## src/rtl/mem_pkg.sv

```systemverilog
// Shared types for the MEM stage: memory op encoding, exception codes,
// data-memory / peripheral window bounds and op classification helpers.
package mem_pkg;

  typedef enum logic [3:0] {
    MEM_NONE = 4'd0,
    LW       = 4'd1,
    LH       = 4'd2,
    LHU      = 4'd3,
    LB       = 4'd4,
    LBU      = 4'd5,
    SW       = 4'd6,
    SH       = 4'd7,
    SB       = 4'd8
  } mem_op_e;

  localparam logic [4:0]  EXC_NONE = 5'd0;
  localparam logic [4:0]  EXC_ADEL = 5'd4;
  localparam logic [4:0]  EXC_ADES = 5'd5;

  localparam logic [31:0] DM_TOP_DEF   = 32'h0000_3000;
  localparam logic [31:0] DEV_BASE_DEF = 32'h0000_7F00;
  localparam logic [31:0] DEV_TOP_DEF  = 32'h0000_7F20;

  function automatic logic is_load(input mem_op_e op);
    case (op)
      LW, LH, LHU, LB, LBU: is_load = 1'b1;
      default:              is_load = 1'b0;
    endcase
  endfunction

  function automatic logic is_store(input mem_op_e op);
    case (op)
      SW, SH, SB: is_store = 1'b1;
      default:    is_store = 1'b0;
    endcase
  endfunction

  function automatic logic is_word(input mem_op_e op);
    case (op)
      LW, SW:  is_word = 1'b1;
      default: is_word = 1'b0;
    endcase
  endfunction

  function automatic logic is_half(input mem_op_e op);
    case (op)
      LH, LHU, SH: is_half = 1'b1;
      default:     is_half = 1'b0;
    endcase
  endfunction

endpackage

```

## src/rtl/load_extender.sv

```systemverilog
// Selects the addressed byte/halfword of a read word and sign/zero-extends it.
// Pure combinational; shared with the device read path.
module load_extender
  import mem_pkg::*;
(
  input  mem_op_e     op,
  input  logic [1:0]  a,
  input  logic [31:0] word,
  output logic [31:0] rdata
);

  logic [15:0] half_s;
  logic [7:0]  byte_s;

  // lane select and extension
  always_comb begin
    half_s = 16'd0;
    byte_s = 8'd0;
    rdata  = 32'd0;
    if (a[1]) begin
      half_s = word[31:16];
    end else begin
      half_s = word[15:0];
    end
    case (a)
      2'd0:    byte_s = word[7:0];
      2'd1:    byte_s = word[15:8];
      2'd2:    byte_s = word[23:16];
      2'd3:    byte_s = word[31:24];
      default: byte_s = 8'd0;
    endcase
    case (op)
      LW:      rdata = word;
      LH:      rdata = {{16{half_s[15]}}, half_s};
      LHU:     rdata = {16'd0, half_s};
      LB:      rdata = {{24{byte_s[7]}}, byte_s};
      LBU:     rdata = {24'd0, byte_s};
      default: rdata = 32'd0;
    endcase
  end

endmodule

```

## src/rtl/mem_access_stage.sv

```systemverilog
// MEM pipeline stage: EX/MEM register, DM address/byte-enable/store-lane generation,
// AdEL/AdES detection, load extension and MEM/WB register. Option: ALIGN_EXC_EN.
module mem_access_stage
  import mem_pkg::*;
#(
  parameter logic [31:0] DM_TOP   = DM_TOP_DEF,
  parameter logic [31:0] DEV_BASE = DEV_BASE_DEF,
  parameter logic [31:0] DEV_TOP  = DEV_TOP_DEF
) (
  input  logic        clk,
  input  logic        reset,
  input  logic        ex_valid,
  input  logic [31:0] ex_pc,
  input  logic [3:0]  ex_op,
  input  logic [31:0] ex_addr,
  input  logic [31:0] ex_wdata,
  input  logic        m_stall,
  input  logic        m_flush,
  output logic        dm_memWrite,
  output logic [31:0] dm_memAddr,
  output logic [31:0] dm_memData,
  output logic [3:0]  dm_BE,
  output logic        dm_errored,
  output logic [31:0] dm_pc,
  input  logic [31:0] dm_dataOut,
  output logic        m_exc,
  output logic [4:0]  m_exc_code,
  output logic        wb_valid,
  output logic [31:0] wb_pc,
  output logic        wb_load,
  output logic [31:0] wb_rdata
);

  logic        m_valid_q, m_valid_d;
  logic [31:0] m_pc_q,    m_pc_d;
  mem_op_e     m_op_q,    m_op_d;
  logic [31:0] m_addr_q,  m_addr_d;
  logic [31:0] m_wdata_q, m_wdata_d;

  logic        wb_valid_q, wb_valid_d;
  logic [31:0] wb_pc_q,    wb_pc_d;
  logic        wb_load_q,  wb_load_d;
  logic [31:0] wb_rdata_q, wb_rdata_d;

  logic [31:0] eff_addr_s;
  logic [1:0]  a_s;
  logic        active_s, misalign_s, in_dm_s, in_dev_s, fault_s;
  logic [31:0] ext_s;

  // EX/MEM next state: flush beats stall
  always_comb begin
    m_valid_d = m_valid_q;
    m_pc_d    = m_pc_q;
    m_op_d    = m_op_q;
    m_addr_d  = m_addr_q;
    m_wdata_d = m_wdata_q;
    if (m_flush) begin
      m_valid_d = 1'b0;
      m_pc_d    = 32'd0;
      m_op_d    = MEM_NONE;
      m_addr_d  = 32'd0;
      m_wdata_d = 32'd0;
    end else if (m_stall) begin
      m_valid_d = m_valid_q;
    end else begin
      m_valid_d = ex_valid;
      m_pc_d    = ex_pc;
      m_op_d    = mem_op_e'(ex_op);
      m_addr_d  = ex_addr;
      m_wdata_d = ex_wdata;
    end
  end

  // Address alignment and fault classification
  always_comb begin
    eff_addr_s = m_addr_q;
    misalign_s = 1'b0;
`ifdef ALIGN_EXC_EN
    if (is_word(m_op_q)) begin
      misalign_s = (m_addr_q[1:0] != 2'd0);
    end else if (is_half(m_op_q)) begin
      misalign_s = m_addr_q[0];
    end else begin
      misalign_s = 1'b0;
    end
`else
    if (is_word(m_op_q)) begin
      eff_addr_s = {m_addr_q[31:2], 2'b00};
    end else if (is_half(m_op_q)) begin
      eff_addr_s = {m_addr_q[31:1], 1'b0};
    end else begin
      eff_addr_s = m_addr_q;
    end
`endif
    a_s      = eff_addr_s[1:0];
    active_s = m_valid_q && (m_op_q != MEM_NONE);
    in_dm_s  = (eff_addr_s < DM_TOP);
    in_dev_s = (eff_addr_s >= DEV_BASE) && (eff_addr_s < DEV_TOP);
    fault_s  = active_s && (misalign_s || (!in_dm_s && !in_dev_s) ||
                            (in_dev_s && !is_word(m_op_q)));
  end

  // DM-facing outputs and exception report
  always_comb begin
    dm_BE      = 4'b0000;
    dm_memData = 32'd0;
    case (m_op_q)
      SW: begin
        dm_BE      = 4'b1111;
        dm_memData = m_wdata_q;
      end
      SH: begin
        if (a_s[1]) begin
          dm_BE = 4'b1100;
        end else begin
          dm_BE = 4'b0011;
        end
        dm_memData = {2{m_wdata_q[15:0]}};
      end
      SB: begin
        dm_BE      = 4'b0001 << a_s;
        dm_memData = {4{m_wdata_q[7:0]}};
      end
      default: begin
        dm_BE      = 4'b0000;
        dm_memData = 32'd0;
      end
    endcase
    dm_memAddr  = eff_addr_s;
    dm_pc       = m_pc_q;
    // reset gating keeps a half-captured store from reaching DM while reset rises
    dm_memWrite = active_s && is_store(m_op_q) && !fault_s && !reset;
    m_exc       = fault_s;
    if (fault_s) begin
      m_exc_code = is_store(m_op_q) ? EXC_ADES : EXC_ADEL;
    end else begin
      m_exc_code = EXC_NONE;
    end
    dm_errored = fault_s;
  end

  load_extender u_load_extender (
    .op    (m_op_q),
    .a     (a_s),
    .word  (dm_dataOut),
    .rdata (ext_s)
  );

  // MEM/WB next state: bubble on stall, fault or empty MEM
  always_comb begin
    wb_valid_d = 1'b0;
    wb_pc_d    = 32'd0;
    wb_load_d  = 1'b0;
    wb_rdata_d = 32'd0;
    if (m_stall || fault_s || !m_valid_q) begin
      wb_valid_d = 1'b0;
    end else begin
      wb_valid_d = 1'b1;
      wb_pc_d    = m_pc_q;
      wb_load_d  = is_load(m_op_q);
      wb_rdata_d = is_load(m_op_q) ? ext_s : 32'd0;
    end
  end

  // Stage registers
  always_ff @(posedge clk or posedge reset) begin
    if (reset) begin
      m_valid_q  <= 1'b0;
      m_pc_q     <= 32'd0;
      m_op_q     <= MEM_NONE;
      m_addr_q   <= 32'd0;
      m_wdata_q  <= 32'd0;
      wb_valid_q <= 1'b0;
      wb_pc_q    <= 32'd0;
      wb_load_q  <= 1'b0;
      wb_rdata_q <= 32'd0;
    end else begin
      m_valid_q  <= m_valid_d;
      m_pc_q     <= m_pc_d;
      m_op_q     <= m_op_d;
      m_addr_q   <= m_addr_d;
      m_wdata_q  <= m_wdata_d;
      wb_valid_q <= wb_valid_d;
      wb_pc_q    <= wb_pc_d;
      wb_load_q  <= wb_load_d;
      wb_rdata_q <= wb_rdata_d;
    end
  end

  assign wb_valid = wb_valid_q;
  assign wb_pc    = wb_pc_q;
  assign wb_load  = wb_load_q;
  assign wb_rdata = wb_rdata_q;

endmodule

```

## config.mk

```make
export PLATFORM = asap7
export DESIGN_NAME = mem_access_stage
export DESIGN_NICKNAME = d
export VERILOG_FILES = /design/src/rtl/mem_pkg.sv /design/src/rtl/load_extender.sv /design/src/rtl/mem_access_stage.sv
export SDC_FILE = /design/constraint.sdc
export NUM_CORES = 1
export LEC_CHECK = 0
export ABC_AREA = 0
export BUFFER_PORTS_ARGS = -buffer_cell BUFx2_ASAP7_75t_R
export CAP_MARGIN = 40
export CORE_MARGIN = 2
export CORE_UTILIZATION = 57
export CORNER = TC
export DETAILED_ROUTE_END_ITERATION = 16
export PLACE_DENSITY = 0.88
export SKIP_CTS_REPAIR_TIMING = 1
export SYNTH_ARGS = -nofsm -noshare
export SYNTH_HDL_FRONTEND = slang
export SYNTH_SLANG_ARGS = --single-unit
```

## constraint.sdc

```tcl
# times in ps, capacitances in fF
create_clock -name clk -period 1830 [get_ports clk]
set_clock_uncertainty 20 [all_clocks]
set_input_delay 91.5 -clock clk [delete_from_list [all_inputs] [get_ports clk]]
set_output_delay 91.5 -clock clk [all_outputs]
set_load 1 [all_outputs]
```

---- Yosys cells after proc, flatten, opt, wreduce, memory -nomap -nowiden ----
Index checks and enable logic that the tools add are counted.
operators by class
  $add $sub $neg .......................... 0
  $mul .................................... 0
  divide/modulo/power cells ............... 0
  $lt $le $gt $ge ......................... 3
  equal/unequal tests ..................... 12
  shift-type cells ........................ 1
  mux-type cells .......................... 32
  bitwise gates (word level) .............. 0
  reductions and logical operators ........ 23
operator list
  kind                  number
  $mux 32               9
  $pmux 32 s5           1
  $pmux 32 s3           1
  $ge 32x15->1 const B  1
  $lt 32x14->1 const B  1
  $lt 32x15->1 const B  1
  $pmux 8 s4            1
  $eq 4x3->1 const B    4
  $mux 16               1
  $mux 1                13
  $mux 4                3
  $pmux 4 s3            1
  $eq 4x2->1 const B    2
  $logic_and 1x1->1     8
  $logic_not 1->1       6
  $reduce_or 3->1       2
  $reduce_or 5->1       1
  $eq 2x2->1 const B    2
  $eq 4x1->1 const B    1
  $eq 4x4->1 const B    1
  $reduce_bool 4->1     1
  $shl 1x2->4 const A   1
  $logic_or 1x1->1      3
  $mux 3                1
  5 further kinds       5
storage, ports and cells
  bits in registers ....................... 167
  latch bits .............................. 0
  RAM bits ................................ 0
  bits in read-only memories .............. 0
  output and inout port bits .............. 174
  word-level logic and storage cells ...... 80
  memories ................................ 0

---- Depth between registers and ports, before layout ----
Gate-level depths: netlist of run 1.
  depth in word-level cells ............... 17
  depth in mapped cells ................... 9
  gate-level depth less buffers ........... 7

---- By module ----
From an unflattened synthesis of run 1, not the netlist that was laid out.
second synthesis, totals
  cell total of the unflattened synthesis .. 996
  area, all modules ....................... 132.445 µm²
modules (own cells, without submodules)
  module            instances  cells each  area each (µm²)  sequential area each (µm²)
  mem_access_stage  1          894         121.101          63.306
  load_extender     1          102         11.343           0.000

---- Least setup slack after synthesis of run 1 ----
No wires, ideal clock.
  kind .................................... input port to output port
  from .................................... in reset
  to ...................................... out dm_memWrite
  arrival ................................. 705.7 ps
  slack ................................... 1,012.8 ps
  stages .................................. 2
  cell sequence ........................... INVx1 AND3x1
between the ends
  longest elaborated chain between the ends .. 2
ends and longest elaborated chain
  element                    line                     RTL
  start, declared            mem_access_stage.sv:11   input logic reset,
  $logic_not 1->1 (no line)  -
  $logic_and 1x1->1          mem_access_stage.sv:132  dm_memWrite = active_s && is_store(m_op_q) && !fault_s && !reset;
  end, declared              mem_access_stage.sv:19   output logic dm_memWrite,
Every way passes these cells.

---- Worst setup path in the final report of run 1 ----
  from .................................... reg m_op_q[0]
  to ...................................... out dm_memWrite
between the ends
  longest elaborated chain between the ends .. 15
  elaborated cells on any way between the ends .. 32
  those cells by class .................... order compare: 3; eq/ne: 6; mux: 6; reduce/logical: 17
ends and longest elaborated chain
  element                                              line                          RTL
  start, declared                                      mem_access_stage.sv:36        mem_op_e m_op_q, m_op_d;
  start signal, assigned                               mem_access_stage.sv:180       m_op_q <= m_op_d;
  $eq 4x3->1 / $eq 4x2->1 (equally long branches)      mem_pkg.sv:33, mem_pkg.sv:47
  $reduce_or 3->1                                      mem_pkg.sv:47                 case (op)
  $mux 1                                               mem_pkg.sv:47
  $mux 1                                               mem_access_stage.sv:87        if (is_word(m_op_q)) begin
  $mux 1                                               mem_access_stage.sv:89        end else if (is_half(m_op_q)) begin
  $mux 2                                               mem_access_stage.sv:87
  $ge 32x15->1 / $lt 32x15->1 (equally long branches)  mem_access_stage.sv:98        in_dev_s = (eff_addr_s >= DEV_BASE) && (eff_addr_s < DEV_TOP);
  $logic_and 1x1->1                                    mem_access_stage.sv:98
  $logic_not 1->1                                      mem_access_stage.sv:99        fault_s = active_s && (misalign_s || (!in_dm_s && !in_dev_s) ||
  $logic_and 1x1->1                                    mem_access_stage.sv:99
  $logic_or 1x1->1                                     mem_access_stage.sv:99
  $logic_and 1x1->1                                    mem_access_stage.sv:99
  $logic_not 1->1                                      mem_access_stage.sv:132
  $logic_and 1x1->1 (*) (2 in series)                  mem_access_stage.sv:132
Mark *: on every way between the ends. The rest lies on a longest branch, timed or not. The select of a mux whose other input is x is not followed.

==> key figures, run 1 <==
Outcome
  • Status: finished clean

Routing
  • ANT nets after route: 0
  • First-pass DRT Iterations: 4
  • Final WL: about 3300 microns
  • Routed vias: 9826
  • DRC violations left: 0
  • 1st-iter DRT viols: 243
  • Vias/cell: 6.635
  • Average wire per standard cell: 2.261 microns

GRT
  • Busiest grt layer: M2
  • Grt M4 use: roughly 6.2%
  • Total GRT Usage: 10.96%
  • Gr ovfl total: 0
  • Vias in the first global route: 9039
  • Largest net degree at the start of global routing: 69
  • First-pass GRT wire length: between 5000 and 6000 microns
  • GRT M2 Usage: 21.50%
  • M3 GRT Util: 20.70%

Die
  • Die X: approximately 19 microns
  • Die height: 19.02 microns
  • Core ar.: 222.1 sq um
  • Die ar.: approximately 360 sq um
  • IO Pins: 311
  • Starting Density: 57.90%
  • Row count: 55

Flow run
  • Max cap viols: 0

Power and ir drop
  • Static leakage: 127.9 nW
  • Power Dens Cells: 1260 mW/mm^2
  • VDD IR max: just under 0.0007 V

Critical path
  • CP Class: reg -> out
  • R2r setup slk: between 1000 and 1500 ps
  • R2r endpoint: wb_pc[9]
  • Crit path required time: 1719 ps
  • Crit path launch type: register
  • Crit Path Max Fanout: 18
  • R2r startpoint: m_op_q[0]
  • Worst setup EP type: output port
  • WP data arrival: 447 ps
  • R2r worst-path depth: 6

Timing
  • Count of final setup violators: 0
  • Achievable frequency: 1790 MHz
  • Tcrit/Tclk final: 30.52%
  • TNS Setup: 0 ps
  • Slew Viols, Final: 0
  • Fin. Hold Viols: 0
  • Slew @ Worst Pin: about 190 ps
  • Min Hold Slack: 9.944 ps
  • Slew margin rel.: 40.80%
  • RSZ-0062 raised after global routing: no
  • Final worst path period need: 558.5 ps

Clocking
  • Maximum buffer depth of the clock tree: 2
  • CTS Root Cell: BUFx4
  • Clock tree sinks: between 150 and 200
  • Worst skew pair latency: 86 ps
  • Clock transition at path regs: a little over 20 ps
  • TritonCTS clock tree: done
  • Num CTS Buffers: 17
  • Htree depth: 4

Worst hold path
  • Hold Path Class: in -> async

Cells and area
  • Share of cells above drive strength 1: 48.72%
  • Final Util: 73.03%
  • Finished Layout Cells: 1481
  • Area growth syn-to-layout: 26.13%
  • Diodes inserted: 0
  • Final nets: 1496

Logic synthesis
  • Syn Area/Cell: 0.1354 sq um
  • Syn Inst Count: 950
  • Ranking of synthesized cells by area: DFFASRHQNx1 (49%), AND2x2 (15%), AO21x1 (7.1%), INVx1 (5.1%), BUFx2 (4.7%)
  • Seq/Total Area, Yosys: 49.22%
  • Ys Warns: 1
  • Synth Cell Area: 128.6 sq um
  • Flops & latches, synth: 167
  • Synth top area share: about half
  • Synth cell types: 33
  • Leading area contributor after synthesis: DFFASRHQNx1

Placement
  • GPL Wtd Cong: 0.5956
  • Post-detail-place hpwl: 2610 microns
  • PortBufs: 307
  • Placed Instances: 1449
## synthesized netlist by cell type (all sizes together)
master	number
AND2	222
AND3	16
AND4	6
AND5	2
AO21	105
AO31	1
AO32	19
BUF	97
DFFASRHQN	167
INV	151
NAND2	3
NOR2	47
OA21	58
OA211	16
OA222	8
OA31	1
OAI21	1
OAI22	16
OR2	4
OR3	6
OR4	2
TIEHI	1
TIELO	1
## worst max path at each step
stage / endpoint / cells past startpoint / slack (ps) / start
after floorplan: dm_memWrite / 2 / 1013 / reset
after global placement: wb_pc[3] / 6 / 1370 / m_op_q[0]
after detailed placement: wb_pc[7] / 6 / 1364 / m_op_q[0]
after CTS: dm_memWrite / 6 / 1274 / m_op_q[0]
after global routing: dm_memWrite / 6 / 1256 / m_op_q[0]
final: dm_memWrite / 6 / 1271 / m_op_q[0]
## report_power, final
group,internal (mW),switching (mW)
combinational,0.0197,0.0206
sequential,0.0702,0.00319
clock,0.0446,0.0460
## logic make-up after synthesis
family	after synthesis	share of synthesized area, %
other	2	0.06802
AND/OR/NAND/NOR	308	21.26
AO/OA/AOI/OAI	225	18.26
flip-flops	167	49.22
buffers and inverters	248	11.19
## cells in the final DEF (no fill, tap or decap), types with 4 or more instances in the layout
cell type	synthesis	layout
AND2x2	220	220
AND3x1	16	16
AND4x1	4	4
AO21x1	105	105
AO32x1	19	19
BUFx10	0	16
BUFx2	83	308
BUFx3	3	5
DFFASRHQNx1	167	167
INVx1	150	147
INVx4	0	4
NOR2x1	46	46
OA211x2	16	16
OA21x2	58	58
OA222x2	8	8
OAI22x1	16	16
OR2x2	4	4
OR3x1	5	5
TIEHIx1	1	167
## cell type report
| type | count | area, sq um |
|---|---|---|
| sequential | 167 | 63.31 |
| fill | 1164 | 59.91 |
| multi-input combinational | 533 | 50.83 |
| timing repair buffer | 319 | 25.17 |
| tie | 170 | 7.436 |
| inverter | 151 | 6.707 |
| clock buffer | 18 | 3.543 |
| tap | 110 | 3.208 |
| clock inverter | 13 | 2.027 |
## sequential cells by signal, summed over array words and instances, names as in the netlist
signal / cells
wb_pc: 32
m_op_q: 4
m_wdata_q: 32
m_addr_q: 32
wb_load: 1
dm_pc: 32
wb_rdata: 32
wb_valid: 1
m_valid_q: 1
## per-layer routing
metal	part of all wire, %	wire length [microns]
M3	45	1520
M6	0	0
M5	9.0	303
M4	16	532
M7	0	0
M2	30	992
## stage by stage
step	power (mW)	area [sq um]	worst slack, ps
2_1_floorplan	0.1044	136.0	1013
3_5_place_dp	0.1154	156.6	1364
4_1_cts	0.2048	162.1	1274
6_report	0.2045	162.2	1271
3_3_place_gp	0.1135	154.3	1370
5_1_grt	0.2102	162.2	1256
## worst max-delay path, cell delays in order, from the launching register on
cell and delay, ps:
DFFASRHQNx1 93, INVx1 41, OR4x1 95, AND2x2 67
NOR2x1 17, AND3x1 25, BUFx2 21
Note: power is estimated with default switching activity, not from simulation.
==> inputs of run 2 (changes only) <==
--- a/config.mk
+++ b/config.mk
@@ -5,14 +5,14 @@
 export SDC_FILE = /design/constraint.sdc
 export NUM_CORES = 1
 export LEC_CHECK = 0
-export ABC_AREA = 0
+export ABC_AREA = 1
 export BUFFER_PORTS_ARGS = -buffer_cell BUFx2_ASAP7_75t_R
 export CAP_MARGIN = 40
 export CORE_MARGIN = 2
-export CORE_UTILIZATION = 57
+export CORE_UTILIZATION = 52
 export CORNER = TC
 export DETAILED_ROUTE_END_ITERATION = 16
-export PLACE_DENSITY = 0.88
+export PLACE_DENSITY = 0.82
 export SKIP_CTS_REPAIR_TIMING = 1
 export SYNTH_ARGS = -nofsm -noshare
 export SYNTH_HDL_FRONTEND = slang
==> constraint.sdc (replaced) <==
# times in ps, capacitances in fF
create_clock -name clk -period 580 [get_ports clk]
set_clock_uncertainty 20 [all_clocks]
set_input_delay 29 -clock clk [delete_from_list [all_inputs] [get_ports clk]]
set_output_delay 29 -clock clk [all_outputs]
set_load 1 [all_outputs]
==> key figures, run 2 <==
Critical path
  • WP data arrival: 434 ps (-13 ps)
  • CP Class: reg -> out
  • R2r setup slk: 142 ps (-1206 ps)
  • R2r endpoint: wb_rdata[4]
  • Setup crit end: dm_memWrite
  • CP max stage cell: DFFASRHQNx1
  • Crit path launch type: register
  • R2r startpoint: m_op_q[1]
  • Critical Path Source: m_op_q[1]
  • Crit Path Max Fanout: 12 (-6)
  • Slowest stage delay, CP: 107 ps (+13 ps)
  • Crit path required time: 531 ps (-1188 ps)
  • Worst setup EP type: output port
  • R2r worst-path depth: 11 (+5)
  • Cell Chain, Critical Path: NAND2x2, INVx2, AND3x1, NOR2x2, OR3x1, NOR3x1, BUFx2

Die
  • Starting Density: 52.95% (-4.9 points)
  • Die X: 19.04 microns (about the same)
  • Row count: 55 (unchanged)
  • IO Pins: 311 (unchanged)
  • Die ar.: 362.5 sq um (+0.19%)
  • Core ar.: 222.1 sq um (unchanged)
  • Die height: 19.04 microns (about the same)

Power and ir drop
  • Clk pwr share: 44.6% (+0.3 points)
  • Gate power share: 20.8% (+1.0 points)
  • VDD IR max: 0.001972 V (+190%)
  • Power Dens Cells: 3912 mW/mm^2 (+210%)
  • Power Internal: 0.4281 mW (+220%)
  • Seq pwr share: 34.6% (-1.3 points)
  • Net Sw Frac: 36.10% (+1.9 points)
  • Static leakage: 122.4 nW (-4.3%)
  • Switching power: 0.2419 mW (+250%)

GRT
  • Largest net degree at the start of global routing: 108 (+57%)
  • Gr ovfl total: 0 (unchanged)
  • Vias in the first global route: 8056 (-11%)
  • First-pass GRT wire length: 4512 microns (-10%)
  • GRT M2 Usage: 19.07% (-2.4 points)
  • Total GRT Usage: 9.852% (-1.1 points)
  • M3 GRT Util: 18.83% (-1.9 points)
  • Busiest grt layer: M2
  • Grt M4 use: 6.062% (-0.12 points)

Placement
  • PortBufs: 307 (unchanged)
  • Pre-CTS setup slack: 149.1 ps (-1215 ps)
  • Placed Instances: 1309 (-9.7%)
  • Post-detail-place hpwl: 2363 microns (-9.5%)
  • GPL Wtd Cong: 0.5827 (-2.2%)

Logic synthesis
  • Synth cell types: 31 (-6.1%)
  • Main synth FF type: DFFASRHQNx1
  • Flops & latches, synth: 167 (unchanged)
  • FFs w/ async S/R, synth: 100.0% (unchanged)
  • Syn Area/Cell: 0.1491 sq um (+10%)
  • Synth top area share: 53.82% (+4.6 points)
  • Most frequent cell after synthesis: INVx1
  • Leading area contributor after synthesis: DFFASRHQNx1
  • Synth cell count leaders: INVx1 (184), DFFASRHQNx1 (167), AO22x1 (101)
  • Ys Warns: 1 (unchanged)
  • Seq/Total Area, Yosys: 53.82% (+4.6 points)
  • Ranking of synthesized cells by area: DFFASRHQNx1 (54%), AO22x1 (11%), INVx1 (6.8%), NOR2x1 (4.2%), BUFx2 (4.2%)
  • Synth Cell Area: 117.6 sq um (-8.5%)
  • Syn Inst Count: 789 (-17%)

Clocking
  • Num CTS Buffers: 17 (unchanged)
  • Clock tree sinks: 167 (unchanged)
  • Worst skew pair latency: 87 ps (about the same)
  • CTS Root Cell: BUFx4
  • Clock transition at path regs: 18 ps (-2 ps)
  • TritonCTS clock tree: done
  • Htree depth: 4 (unchanged)
  • Maximum buffer depth of the clock tree: 2 (unchanged)

Timing
  • Slew margin rel.: 13.30% (-27 points)
  • Fin. Hold Viols: 227 (+227)
  • Achievable frequency: 2070 MHz
  • Slew @ Worst Pin: 277.4 ps (+87.99 ps)
  • Final worst slack: 96.88 ps (-1175 ps)
  • Final worst path period need: 483.1 ps
  • TNS Setup: 0 ps (unchanged)
  • Count of final setup violators: 0 (unchanged)
  • Slew Viols, Final: 0 (unchanged)
  • Tcrit/Tclk final: 83.30%
  • Min Hold Slack: -56.83 ps (-66.78 ps)
  • RSZ-0062 raised after global routing: no

Routing
  • Average wire per standard cell: 2.158 microns (-4.6%)
  • Routed vias: 10.03k (+2.0%)
  • Vias/cell: 6.227 (-6.1%)
  • 1st-iter DRT viols: 270 (+11%)
  • ANT nets after route: 0 (unchanged)
  • DRC violations left: 0 (unchanged)
  • First-pass DRT Iterations: 4 (unchanged)
  • Final WL: 3475 microns (+3.8%)

Cells and area
  • Fill cells: 1022 (-12%)
  • Finished Layout Cells: 1610 (+8.7%)
  • Share of cells above drive strength 1: 44.27% (-4.5 points)
  • Area growth syn-to-layout: 45.64%
  • Diodes inserted: 0 (unchanged)
  • Commonest non-fill, non-tap cell in the layout: BUFx2
  • Most frequent cells in the layout: BUFx2 (576), INVx1 (183), DFFASRHQNx1 (167), TIEHIx1 (167), AO22x1 (101)
  • Final nets: 1624 (+8.6%)

Outcome
  • Failing checks: hold timing
  • Status: finished, violations left

Flow run
  • Max cap viols: 0 (unchanged)

Worst hold path
  • Hold Path Class: in -> reg
run 2: cells by family (layout without fill, tap and decap cells):
logic type | after synthesis | in the layout | synth area share (%)
compound gates | 211 | 211 | 22.02
buf+inv | 264 | 807 | 12.28
flops | 167 | 167 | 53.82
other cells | 2 | 170 | 0.07438
simple gates | 145 | 145 | 11.80
run 2: worst max-delay path, delay by kind of cell, from the launching register on:
family / cells / cell delay, ps
AND/OR/NAND/NOR: 5 / 197
flip-flops: 1 / 107
buffers and inverters: 2 / 41
run 2: how the worst min path moves through the flow:
stage             startpoint            end  cells after the start
2_1_floorplan  dm_dataOut[4]    wb_rdata[4]                      2
3_3_place_gp   dm_dataOut[4]    wb_rdata[4]                      3
3_5_place_dp   dm_dataOut[5]    wb_rdata[5]                      3
4_1_cts         ex_wdata[13]  m_wdata_q[13]                      2
5_1_grt             ex_pc[4]       dm_pc[4]                      2
6_report       dm_dataOut[5]    wb_rdata[5]                      3
run 2: through the flow:
step / instance area [sq um] / total power [mW] / utilization, %
finish: 171.3 / 0.6701 / 77.12
CTS: 151.7 / 0.6367 / 68.29
floorplan: 125.0 / 0.3110 / -
global placement: 145.4 / 0.3411 / 65.44
detailed placement: 145.5 / 0.3428 / 65.51
global route: 171.3 / 0.6898 / 77.12
run 2: layout make-up:
class	count	area [sq um]	share of cell area (%)
Clock buffer	17	3.368	1.966
Clock inverter	15	2.814	1.643
Inverter	190	8.500	4.962
Multi-Input combinational cell	356	39.77	23.22
Sequential cell	167	63.31	36.96
Tap cell	110	3.208	1.873
Tie cell	170	7.436	4.341
Timing Repair Buffer	585	42.89	25.04
run 2: power by group through the flow:
stage | clock, mW | combinational (mW) | sequential [mW]
after floorplan | 0 | 0.0745 | 0.237
after detailed placement | 0 | 0.105 | 0.237
after global placement | 0 | 0.104 | 0.237
after CTS | 0.299 | 0.106 | 0.232
final | 0.299 | 0.140 | 0.232
after global routing | 0.311 | 0.146 | 0.232
run 2: layer usage:
layer | wire (microns) | share of wire (%) | vias to the layer above
M2 | 1023 | 29 | 5235
M1 | - | - | 3701
M3 | 1726 | 50 | 879
M7 | 0 | 0 | -
M5 | 220 | 6.3 | 0
M6 | 0 | 0 | 0
M4 | 505 | 15 | 210
